### src/rtl/coin_credit_bank.sv
// Coin acceptor and game credit bank: converts coins into paid games plus leftover credit.
// Optional COIN_DEBOUNCE_EN adds a QUALIFY state requiring a two-cycle stable coin before acceptance.
module coin_credit_bank #(
  parameter int GAME_COST = 4,
  parameter int MAX_GAMES = 7
) (
  input  logic       clock,
  input  logic       reset,
  input  logic [1:0] CoinValue,
  input  logic       CoinInserted,
  input  logic       consumeGame,
  output logic [3:0] NumGames,
  output logic [1:0] credit,
  output logic       drop,
  output logic       gameAvailable
);

`ifdef COIN_DEBOUNCE_EN
  typedef enum logic [1:0] {IDLE, QUALIFY, ACCEPT, WAIT_RELEASE} state_t;
`else
  typedef enum logic [1:0] {IDLE, ACCEPT, WAIT_RELEASE} state_t;
`endif

  localparam logic [3:0] COST = 4'(GAME_COST);
  localparam logic [4:0] LIMIT = 5'(MAX_GAMES);

  state_t     state, nextState;
  logic       prevInserted;
  logic       rise;
  logic       accept;
  logic [1:0] coinSel;
  logic [3:0] coinZm, sum, gamesAdd, afterConsume;
  logic [4:0] total;

`ifdef COIN_DEBOUNCE_EN
  logic [1:0] heldValue;
  assign coinSel = heldValue;
`else
  assign coinSel = CoinValue;
`endif

  // A coin qualifies only on a fresh insertion; value 00 never leaves IDLE.
  assign rise = CoinInserted && !prevInserted && (CoinValue != 2'b00);

  always_comb begin
    nextState = state;
    accept    = 1'b0;
    case (state)
      IDLE: if (rise) begin
`ifdef COIN_DEBOUNCE_EN
        nextState = QUALIFY;
`else
        nextState = ACCEPT;
        accept    = 1'b1;
`endif
      end
`ifdef COIN_DEBOUNCE_EN
      QUALIFY: begin
        if (CoinInserted && (CoinValue == heldValue)) begin
          nextState = ACCEPT;
          accept    = 1'b1;
        end else begin
          nextState = IDLE;
        end
      end
`endif
      ACCEPT:       nextState = WAIT_RELEASE;
      WAIT_RELEASE: if (!CoinInserted) nextState = IDLE;
      default:      nextState = IDLE;
    endcase
  end

  always_comb begin
    coinZm = 4'd0;
    case (coinSel)
      2'b01:   coinZm = 4'd1;
      2'b10:   coinZm = 4'd3;
      2'b11:   coinZm = 4'd5;
      default: coinZm = 4'd0;
    endcase
  end

  // Decrement is applied before the saturating add so a same-cycle consume frees a slot.
  assign sum          = {2'b00, credit} + coinZm;
  assign gamesAdd     = sum / COST;
  assign afterConsume = (consumeGame && NumGames != 4'd0) ? NumGames - 4'd1 : NumGames;
  assign total        = {1'b0, afterConsume} + {1'b0, gamesAdd};

  always_ff @(posedge clock) begin
    if (reset) begin
      state        <= IDLE;
      prevInserted <= 1'b1;
      NumGames     <= 4'd0;
      credit       <= 2'd0;
      drop         <= 1'b0;
`ifdef COIN_DEBOUNCE_EN
      heldValue    <= 2'b00;
`endif
    end else begin
      state        <= nextState;
      prevInserted <= CoinInserted;
      drop         <= accept && (gamesAdd != 4'd0);
`ifdef COIN_DEBOUNCE_EN
      if (state == IDLE) heldValue <= CoinValue;
`endif
      if (accept) begin
        credit   <= 2'(sum % COST);
        NumGames <= (total > LIMIT) ? LIMIT[3:0] : total[3:0];
      end else begin
        NumGames <= afterConsume;
      end
    end
  end

  assign gameAvailable = (NumGames != 4'd0);

endmodule

### config.mk
export PLATFORM = ihp-sg13g2
export DESIGN_NAME = coin_credit_bank
export DESIGN_NICKNAME = d
export VERILOG_FILES = /design/src/rtl/coin_credit_bank.sv
export SDC_FILE = /design/constraint.sdc
export NUM_CORES = 1
export LEC_CHECK = 0
export ABC_AREA = 1
export BUFFER_PORTS_ARGS = -buffer_cell sg13g2_buf_2
export CAP_MARGIN = 40
export CORE_AREA = 18 18 81 84
export CTS_CLUSTER_SIZE = 7
export DETAILED_ROUTE_END_ITERATION = 16
export DIE_AREA = 0 0 99 102
export PLACE_DENSITY_LB_ADDON = 0.2
export SKIP_LAST_GASP = 1
export SYNTH_ARGS = -nofsm -noshare
export SYNTH_HDL_FRONTEND = slang
export SYNTH_SLANG_ARGS = --single-unit
### constraint.sdc
create_clock -name clock -period 1.1 [get_ports clock]
set_clock_uncertainty 0.1 [all_clocks]
set_input_delay 0 -clock clock [delete_from_list [all_inputs] [get_ports clock]]
set_output_delay 0 -clock clock [all_outputs]
set_load 0.02 [all_outputs]
==> flow_metrics.py, run 1 <==
metrics = {
    "run_status": {
        "status": "complete, but fails checks",
        "failed_checks": "negative hold slack, negative setup slack",
    },
    "worst_hold_path": {
        "hp-start": "reset",
        "min_to": "NumGames[1]",
        "worstHoldPathType": "in -> reg",
        "min_path_cells": 2,
    },
    "timing": {
        "grt_setup_unrepaired": "yes",
        "hold_viol_final": 4,
        "tightest_slew_ns": 0.141,
        "setup-tns-final_ns": -0.0529,
        "relSlewSlack_pct": 94.4,
        "fin_ws_ns": -0.0267,
        "setup_viol": 2,
        "max_freq_mhz": 888,
        "layout_min_cycle_time_ns": 1.13,
        "drv_slew": 0,
        "hold_slack_ns": -0.0914,
        "fin_crit_sh_pct": 102,
        "fanout_violations": 0,
    },
    "logic_synthesis": {
        "synth.area.top_cells": "dfrbpq_1 (49%), nand2_1 (8.0%), nand2_2 (5.4%), o21ai_1 (5.4%), a21oi_1 (3.6%)",
        "syn_area_per_cell_um2": 14.8,
        "yosys.area.top_type": "dfrbpq_1",
        "synth_warnings": 1,
        "seq_area_frac_synth_pct": 48.8,
        "synth_top_cell_area_share_pct": 48.8,
        "ys_types": 18,
        "syn-cell-area_mm2": 0.00100,
        "syn_inst": 68,
        "synth-seq-cells": 10,
    },
    "detailed_routing": {
        "metal3WireLength_um": 879,
        "drtIter0Drc": 49,
        "drt_wl_total_um": 1850,
        "vias": 524,
        "wl_metal2_um": 955,
        "wl_per_cell_um": 16.5,
        "wl_metal4_um": 10,
        "antenna_left": 0,
        "firstDrtPassIters": 4,
        "viasPerCell": 4.68,
        "highest_layer": "Metal4",
        "drc": 0,
    },
    "pwr": {
        "ir_worst_vdd_mv": 4.77,
        "power_density_mw_per_mm2": 522,
        "p_leak_nw": 167,
        "p_total_mw": 0.742,
    },
    "clock_tree": {
        "cts_sinks": 10,
        "cts_tree": "built",
        "clk_latency_ns": 0.16,
        "cts_made_buffers": 3,
        "clockBufferDepth": 2,
        "cts_max_level": 1,
        "ctsHoldBuffers": 2,
        "ctsRootBufferMaster": "buf_2",
        "clkTransAtPathRegs_ns": 0.06,
    },
    "critical_path": {
        "r2r_end": "NumGames[0]",
        "end_kind": "flop",
        "cp_top_family": "simple AND/OR/NAND/NOR gates",
        "r2r_start": "state[0]",
        "cp_slowest_cell": "dfrbpq_1",
        "worst-path-buf-inv": 2,
        "required_ns": 1.04,
        "reg2regPathDepth": 10,
        "arrival_ns": 1.06,
        "setup.reg_to_reg.worst_slack_ns": -0.03,
        "crit_fanout": 6,
        "critPathLaunchType": "flop",
        "cpMostUsedCell": "nand2_2",
        "cp_cell_sequence": "inv_2 > nand2_2 > nor4_2 > buf_2 > nand3_1 > nand2_2 > nand2_2 > nand2_2 > nand2_2 > a21oi_2",
        "path_class": "reg -> reg",
        "max_stage_delay_ns": 0.20,
    },
    "floorplan": {
        "n_tap_cell": 0,
        "fp.dieH_um": 102,
        "die_area_mm2": 0.0101,
        "boundaryPins": 14,
        "start_util_pct": 25.0,
        "die_x_um": 99,
        "core_mm2": 0.00401,
        "rows": 17,
    },
    "final_layout": {
        "final_cells": 112,
        "diodes": 0,
        "layout_common_cells": "buf_2 (19), buf_1 (14), tiehi (10), nand2_2 (9), nand2_1 (7)",
        "area_growth_pct": 41.8,
        "layout.nets": 119,
        "mostFrequentLayoutCell": "buf_2",
        "num-fill-cells": 272,
        "drive_gt1_share_pct": 37.5,
    },
    "placed_design": {
        "io_buffers": 13,
        "place_inst": 98,
        "dpl.hpwl_um": 1410,
        "post-place-ws_ns": -0.00145,
        "place_congestion": 0.464,
    },
    "job": {
        "drv_cap": 0,
    },
    "grt": {
        "grt_pass1_wl_um": 3280,
        "antenna_found_initial": 0,
        "grt_pass1_vias": 586,
        "grt-ovfl-total": 0,
        "grt_max_degree": 7,
        "grt_use_total_pct": 2.99,
    },
}
==> where the power goes <==
part	switching (mW)	internal [mW]	total (mW)
combinational	0.0522	0.0426	0.0948
clock	0.0757	0.0644	0.140
sequential	0.00522	0.502	0.507
total	0.133	0.609	0.742
==> how the worst max path moves through the flow <==
| stage | startpoint | end | slack (ns) | cells after the start |
|---|---|---|---|---|
| after global placement | credit[1] | NumGames[2] | 0.008 | 9 |
| after CTS | credit[0] | NumGames[1] | -0.01 | 9 |
| after global routing | state[0] | NumGames[0] | -0.11 | 10 |
| final | state[0] | NumGames[0] | -0.03 | 10 |
| after detailed placement | credit[1] | NumGames[2] | -0.001 | 9 |
| after floorplan | credit[0] | NumGames[0] | 0.006 | 9 |
==> layout make-up <==
| type | count | area [um^2] | share of cell area [%] |
|---|---|---|---|
| multi-input combinational | 50 | 503 | 35.3 |
| sequential | 10 | 499 | 35.1 |
| timing repair buffer | 31 | 272 | 19.1 |
| tie | 10 | 72.6 | 5.10 |
| inverter | 7 | 41.7 | 2.93 |
| clock buffer | 4 | 34.5 | 2.42 |
==> stage by stage <==
step	instance area, um^2	util, %	hold WS [ns]
after floorplan	1080	-	-0.0473
after global placement	1260	31.4	0.0745
after detailed placement	1260	31.4	0.0727
after CTS	1370	34.2	-0.0997
after global routing	1420	35.5	-0.0945
final	1420	35.5	-0.0914
==> synth_stat cells <==
cell and count:
nand2b_1 4, nand3_1 4, inv_1 6, tiehi 1, xor2_1 1, nand2_2 5, xnor2_1 2, nor3_1 2
o21ai_1 6, nor4_2 1, nor2_1 5, nand2_1 11, inv_2 1, nor2_2 1, nand4_1 1, nor2b_1 3
a21oi_1 4, dfrbpq_1 10
==> metal layers <==
layer	up-vias	global-route usage (%)
Metal5	-	0
Metal4	0	0
Metal3	4	5.02
Metal2	216	7.15
Metal1	304	-
==> registers in the layout (all words and copies together) (netlist names) <==
| name | count |
|---|---|
| drop | 1 |
| NumGames | 4 |
| prevInserted | 1 |
| credit | 2 |
| state | 2 |
==> repair_timing <==
| action | CTS | global route |
|---|---|---|
| endpoints found under the setup margin | 3 | 6 |
| endpoints found under the hold margin | 7 | 4 |
| pin swaps | 0 | 5 |
| gates resized for setup | 1 | 10 |
| setup buffers | 6 | 4 |
==> worst reg2reg max path, stage by stage (launching register included) <==
cell and delay (ns):
dfrbpq_1 0.20, inv_2 0.03, nand2_2 0.05, nor4_2 0.13, buf_2 0.12, nand3_1 0.10
nand2_2 0.06, nand2_2 0.05, nand2_2 0.04, nand2_2 0.06, a21oi_2 0.06
==> logic make-up (layout without fill, tap and decap cells) <==
kind of cell,Yosys count,count (layout),share of synthesized area [%]
xor+xnor,3,3,4.34
compound gates,10,10,9.04
buf+inv,7,42,3.98
other cells,1,10,0.723
simple gates,37,37,33.1
flops,10,10,48.8
Power figures use the tool's default switching activity.
==> inputs of run 2 (changes only) <==
--- a/config.mk
+++ b/config.mk
@@ -6,12 +6,12 @@
 export NUM_CORES = 1
 export LEC_CHECK = 0
 export ABC_AREA = 1
-export BUFFER_PORTS_ARGS = -buffer_cell sg13g2_buf_2
 export CAP_MARGIN = 40
 export CORE_AREA = 18 18 81 84
 export CTS_CLUSTER_SIZE = 7
 export DETAILED_ROUTE_END_ITERATION = 16
 export DIE_AREA = 0 0 99 102
+export DONT_BUFFER_PORTS = 1
 export PLACE_DENSITY_LB_ADDON = 0.2
 export SKIP_LAST_GASP = 1
 export SYNTH_ARGS = -nofsm -noshare
==> run 2 against run 1 <==
Compared with the run above:
- the run still ends with negative hold slack, negative setup slack unresolved
- cell count fell by 6.3%
- routed wire length increased by 0.65%
- sequential power hardly changed
- sequential share of layout area rose by 1.8 points
- count of clock-buffer cells in the layout decreased by 1
- die area stayed put
- non-clock buffer count decreased by 6
- combinational power shrank 14%
- global-route usage shrank 0.29 points
- critical endpoint unchanged
- worst setup slack improved by 0.025 ns
==> flow_metrics.py, run 2 (synthesis gave the netlist of run 1 again) <==
metrics = {
    "detailed_routing": {
        "wl_metal4_um": 2,
        "drtIter0Drc": 47,
        "drc": 0,
        "vias": 496,
        "drt_wl_total_um": 1860,
        "firstDrtPassIters": 2,
        "antenna_left": 0,
        "viasPerCell": 4.72,
        "wl_per_cell_um": 17.7,
        "wl_metal2_um": 986,
        "metal3WireLength_um": 867,
    },
    "timing": {
        "layout_min_cycle_time_ns": 1.10,
        "hold_viol_final": 7,
        "relSlewSlack_pct": 91.4,
        "max_freq_mhz": 907,
        "fanout_violations": 0,
        "grt_setup_unrepaired": "yes",
        "fin_ws_ns": -0.00208,
        "fin_crit_sh_pct": 100,
        "drv_slew": 0,
        "tightest_slew_ns": 0.215,
        "setup_viol": 2,
        "hold_slack_ns": -0.217,
    },
    "floorplan": {
        "core_mm2": 0.00401,
        "fp.dieH_um": 102,
        "die_x_um": 99,
        "start_util_pct": 25.0,
        "boundaryPins": 14,
        "die_area_mm2": 0.0101,
        "n_tap_cell": 0,
        "rows": 17,
    },
    "clock_tree": {
        "ctsHoldBuffers": 3,
        "ctsRootBufferMaster": "buf_2",
        "cts_made_buffers": 3,
        "cts_max_level": 1,
        "clk_latency_ns": 0.16,
        "clkTransAtPathRegs_ns": 0.06,
        "cts_sinks": 10,
        "clockBufferDepth": 2,
        "cts_tree": "built",
    },
    "critical_path": {
        "r2r_start": "credit[0]",
        "worst-path-buf-inv": 0,
        "reg2regPathDepth": 9,
        "end_kind": "flop",
        "arrival_ns": 1.04,
        "cp_cell_sequence": "nor2b_2 > nand3_1 > nand2_2 > nand3_1 > nand2_2 > nand2_2 > nand2_2 > nand2_2 > a21oi_2",
        "required_ns": 1.04,
        "cp_top_family": "simple AND/OR/NAND/NOR gates",
        "cp_slowest_cell": "dfrbpq_1",
        "critPathLaunchType": "flop",
        "setup.reg_to_reg.worst_slack_ns": -0.002,
        "r2r_end": "NumGames[0]",
        "max_stage_delay_ns": 0.20,
        "cpMostUsedCell": "nand2_2",
        "crit_fanout": 3,
        "path_class": "reg -> reg",
    },
    "final_layout": {
        "top_register": "NumGames",
        "mostFrequentLayoutCell": "buf_1",
        "diodes": 0,
        "area_growth_pct": 34.7,
        "layout_common_cells": "buf_1 (21), tiehi (10), nand2_2 (9), nand2_1 (7)",
        "num-fill-cells": 295,
        "drive_gt1_share_pct": 24.8,
        "multi_input_area_um2": 503,
        "largest_reg_flops": 4,
        "layout.nets": 113,
        "reg.largest.list": "NumGames x4, credit x2, state x2",
        "seq_area_um2": 499,
    },
    "placed_design": {
        "io_buffers": 0,
        "place_congestion": 0.471,
        "dpl.hpwl_um": 1470,
        "post-place-ws_ns": -0.0131,
    },
    "grt": {
        "grt_util_metal3_pct": 4.76,
        "antenna_found_initial": 0,
        "globalRoutemetal4Util_pct": 0,
        "grt_pass1_wl_um": 2820,
        "grt_busiest_layer": "Metal2",
        "grt_use_total_pct": 2.70,
        "grt_max_degree": 7,
        "grt-ovfl-total": 0,
        "grt_use_metal2_pct": 6.16,
        "grt_pass1_vias": 490,
    },
    "pwr": {
        "p_sw_share_pct": 17.2,
        "p_leak_nw": 167,
        "power_density_mw_per_mm2": 530,
        "seqPwrFrac_pct": 70.9,
        "p_int_mw": 0.593,
        "comb_power_share_pct": 11.3,
        "ir_worst_vdd_mv": 1.11,
        "clockPowerShare_pct": 17.8,
        "switchingPower_mw": 0.123,
    },
    "worst_hold_path": {
        "min_path_cells": 1,
        "min_to": "NumGames[1]",
        "worstHoldPathType": "in -> reg",
        "hp-start": "reset",
    },
    "run_status": {
        "failed_checks": "negative hold slack, negative setup slack",
        "status": "complete, but fails checks",
    },
    "job": {
        "drv_cap": 0,
    },
}
run 2: cell count changes in the layout (fill, tap and decap cells not counted), sizes merged:
cell,delta
buf,-8
dlygate4sd3,+1
run 2: timing repair:
action / CTS / global route
endpoints found under the hold margin: 10 / 6
setup endpoints to repair: 3 / 6
setup buffers: 5 / 3
gates resized for setup: 2 / 6
pin swaps: 4 / 7
run 2: power groups by stage:
stage / Sequential (mW) / Combinational [mW] / Clock, mW
floorplan: 0.520 / 0.0413 / 0
global placement: 0.515 / 0.0647 / 0
detailed placement: 0.515 / 0.0657 / 0
CTS: 0.507 / 0.0752 / 0.138
global route: 0.507 / 0.0902 / 0.154
finish: 0.508 / 0.0812 / 0.127
run 2: how the worst max path moves through the flow:
| stage | slack (ns) | to | start | cells past startpoint |
|---|---|---|---|---|
| CTS | -0.03 | NumGames[0] | NumGames[2] | 9 |
| global route | -0.1 | NumGames[0] | state[0] | 9 |
| global placement | 0.01 | NumGames[1] | credit[0] | 9 |
| detailed placement | -0.01 | NumGames[1] | credit[0] | 9 |
| finish | -0.002 | NumGames[0] | credit[0] | 9 |
| floorplan | 0.006 | NumGames[0] | credit[0] | 9 |
run 2: per-stage QoR:
stage	cells	power [mW]	area [um^2]	util (%)	TNS (ns)
after detailed placement	91	0.581	1190	29.6	-0.0223
after global routing	105	0.751	1350	33.7	-0.379
after CTS	102	0.720	1300	32.5	-0.0434
after floorplan	77	0.562	1080	-	0
after global placement	91	0.580	1190	29.6	0
final	105	0.716	1350	33.7	-0.00319
run 2: final cells by class:
cell class	count	share of cell area (%)
Timing Repair Buffer	25	15.6
Multi-Input combinational cell	50	37.2
Clock buffer	3	2.01
Tie cell	10	5.37
Sequential cell	10	36.9
Inverter	7	2.95
run 2: per-layer routing:
layer,vias to the layer above,share of wire (%)
Metal5,-,0
Metal4,0,0.11
Metal3,2,47
Metal2,202,53
Metal1,292,-
==> inputs of run 3 (changes only) <==
--- a/config.mk
+++ b/config.mk
@@ -12,7 +12,9 @@
 export DETAILED_ROUTE_END_ITERATION = 16
 export DIE_AREA = 0 0 99 102
 export DONT_BUFFER_PORTS = 1
+export GPL_TIMING_DRIVEN = 0
 export PLACE_DENSITY_LB_ADDON = 0.2
+export RECOVER_POWER = 25
 export SKIP_LAST_GASP = 1
 export SYNTH_ARGS = -nofsm -noshare
 export SYNTH_HDL_FRONTEND = slang
==> run 3 against run 2 <==
Compared with the run above:
- the flow still finishes with violations (negative hold slack, negative setup slack)
- clock power is 13% higher
- non-clock buffer count is 6 lower
- critical path depth stayed put
- worst setup slack worse by 0.046 ns
- sequential share of layout area is 0.32 points higher
- combinational power is 5.8% lower
- first-iteration DRC count is 55% lower
- flip-flop and latch count stayed put
- global-route usage is 0.22 points higher
- highest routed layer unchanged
==> flow_metrics.py, run 3 (synthesis gave the netlist of run 1 again) <==
metrics = {
    "clock_tree": {
        "cts_tree": "built",
        "cts_sinks": 10,
        "clk_latency_ns": 0.16,
        "cts_max_level": 1,
        "ctsRootBufferMaster": "buf_2",
        "cts_made_buffers": 3,
        "clockBufferDepth": 2,
        "ctsHoldBuffers": 5,
        "clkTransAtPathRegs_ns": 0.06,
    },
    "detailed_routing": {
        "viasPerCell": 4.75,
        "antenna_left": 0,
        "wl_metal4_um": 10,
        "metal3WireLength_um": 883,
        "wl_per_cell_um": 19.0,
        "drc": 0,
        "drtIter0Drc": 21,
        "drt_wl_total_um": 1900,
        "firstDrtPassIters": 3,
        "vias": 475,
        "wl_metal2_um": 1010,
    },
    "critical_path": {
        "reg2regPathDepth": 9,
        "cp_top_family": "simple AND/OR/NAND/NOR gates",
        "r2r_start": "credit[0]",
        "crit_fanout": 5,
        "arrival_ns": 1.09,
        "required_ns": 1.05,
        "end_kind": "flop",
        "path_class": "reg -> reg",
        "max_stage_delay_ns": 0.25,
        "setup.reg_to_reg.worst_slack_ns": -0.05,
        "critPathLaunchType": "flop",
        "cpMostUsedCell": "nand2_2",
        "r2r_end": "NumGames[0]",
        "worst-path-buf-inv": 0,
        "cp_cell_sequence": "nor2b_2 > nand3_1 > nand2_2 > nand3_1 > nand2_2 > nand2_2 > nand2_2 > nand2_2 > a21oi_2",
        "cp_slowest_cell": "dfrbpq_2",
    },
    "final_layout": {
        "reg.largest.list": "NumGames x4, credit x2, state x2",
        "largest_reg_flops": 4,
        "multi_input_area_um2": 517,
        "diodes": 0,
        "utilization_pct": 33.7,
        "final_area_mm2": 0.00135,
        "top_register": "NumGames",
        "seq_area_um2": 503,
        "layout.nets": 107,
        "num-fill-cells": 279,
        "mostFrequentLayoutCell": "buf_1",
        "drive_gt1_share_pct": 32.0,
        "layout_common_cells": "buf_1 (14), nand2_2 (11), tiehi (10), dfrbpq_2 (7), o21ai_1 (6)",
        "area_growth_pct": 34.5,
    },
    "pwr": {
        "p_sw_share_pct": 18.0,
        "ir_worst_vdd_mv": 2.22,
        "p_leak_nw": 170,
        "switchingPower_mw": 0.133,
        "comb_power_share_pct": 10.4,
        "seqPwrFrac_pct": 70.1,
        "power_density_mw_per_mm2": 545,
        "p_int_mw": 0.603,
        "clockPowerShare_pct": 19.5,
    },
    "grt": {
        "grt_use_total_pct": 2.92,
        "grt_pass1_wl_um": 3040,
        "grt-ovfl-total": 0,
        "globalRoutemetal4Util_pct": 0,
        "grt_pass1_vias": 471,
        "grt_busiest_layer": "Metal2",
        "grt_max_degree": 7,
        "grt_use_metal2_pct": 6.49,
        "antenna_found_initial": 0,
        "grt_util_metal3_pct": 5.28,
    },
    "floorplan": {
        "fp.dieH_um": 102,
        "core_mm2": 0.00401,
        "boundaryPins": 14,
        "start_util_pct": 25.0,
        "rows": 17,
        "n_tap_cell": 0,
        "die_area_mm2": 0.0101,
        "die_x_um": 99,
    },
    "timing": {
        "fin_ws_ns": -0.0479,
        "tightest_slew_ns": 0.145,
        "grt_setup_unrepaired": "yes",
        "relSlewSlack_pct": 94.2,
        "hold_viol_final": 6,
        "max_freq_mhz": 871,
        "layout_min_cycle_time_ns": 1.15,
        "fanout_violations": 0,
        "setup_viol": 3,
        "fin_crit_sh_pct": 104,
        "drv_slew": 0,
        "hold_slack_ns": -0.219,
    },
    "worst_hold_path": {
        "min_path_cells": 1,
        "hp-start": "reset",
        "worstHoldPathType": "in -> reg",
        "min_to": "NumGames[1]",
    },
    "run_status": {
        "status": "complete, but fails checks",
        "failed_checks": "negative hold slack, negative setup slack",
    },
    "placed_design": {
        "placed_cell_area_mm2": 0.00108,
        "dpl.hpwl_um": 1340,
        "post-place-ws_ns": -0.141,
        "place_congestion": 0.484,
        "io_buffers": 0,
    },
    "job": {
        "drv_cap": 0,
    },
}
-- run 3: what timing repair did --
action                                  in CTS  in global routing
hold endpoints to repair                    10                  6
setup buffers                                8                  6
pin swaps                                    5                  7
resized for setup                            7                  9
endpoints found under the setup margin       4                  4
-- run 3: power by group through the flow --
stage | sequential, mW | clock (mW) | combinational [mW]
final | 0.516 | 0.144 | 0.0765
after global routing | 0.516 | 0.170 | 0.0860
after CTS | 0.515 | 0.152 | 0.0697
after detailed placement | 0.523 | 0 | 0.0481
after global placement | 0.523 | 0 | 0.0473
after floorplan | 0.520 | 0 | 0.0413
-- run 3: metal layers --
metal | up-vias | share of wire (%)
Metal5 | - | 0
Metal4 | 0 | 0.53
Metal3 | 3 | 46
Metal2 | 191 | 53
Metal1 | 281 | -
-- run 3: how the worst max path moves through the flow --
stage	slack (ns)	start	to	depth (start not counted)
2_1_floorplan	0.006	credit[0]	NumGames[0]	9
6_report	-0.05	credit[0]	NumGames[0]	9
3_3_place_gp	-0.13	credit[0]	NumGames[1]	9
5_1_grt	-0.14	NumGames[1]	NumGames[1]	10
4_1_cts	-0.07	NumGames[1]	NumGames[1]	10
3_5_place_dp	-0.14	credit[0]	NumGames[0]	9
-- run 3: layout make-up --
cell class / count / area share, %
Multi-Input combinational cell: 50 / 38.3
Sequential cell: 10 / 37.2
Timing Repair Buffer: 19 / 13.4
Tie cell: 10 / 5.38
Inverter: 7 / 3.09
Clock buffer: 4 / 2.55
-- run 3: stage by stage --
step	setup TNS, ns	std cells	hold slack, ns	power (mW)
after floorplan	0	77	-0.0473	0.562
after global routing	-0.436	100	-0.245	0.771
after detailed placement	-0.442	77	-0.0416	0.571
final	-0.138	100	-0.219	0.736
after CTS	-0.191	94	-0.224	0.737
after global placement	-0.407	77	-0.0400	0.571
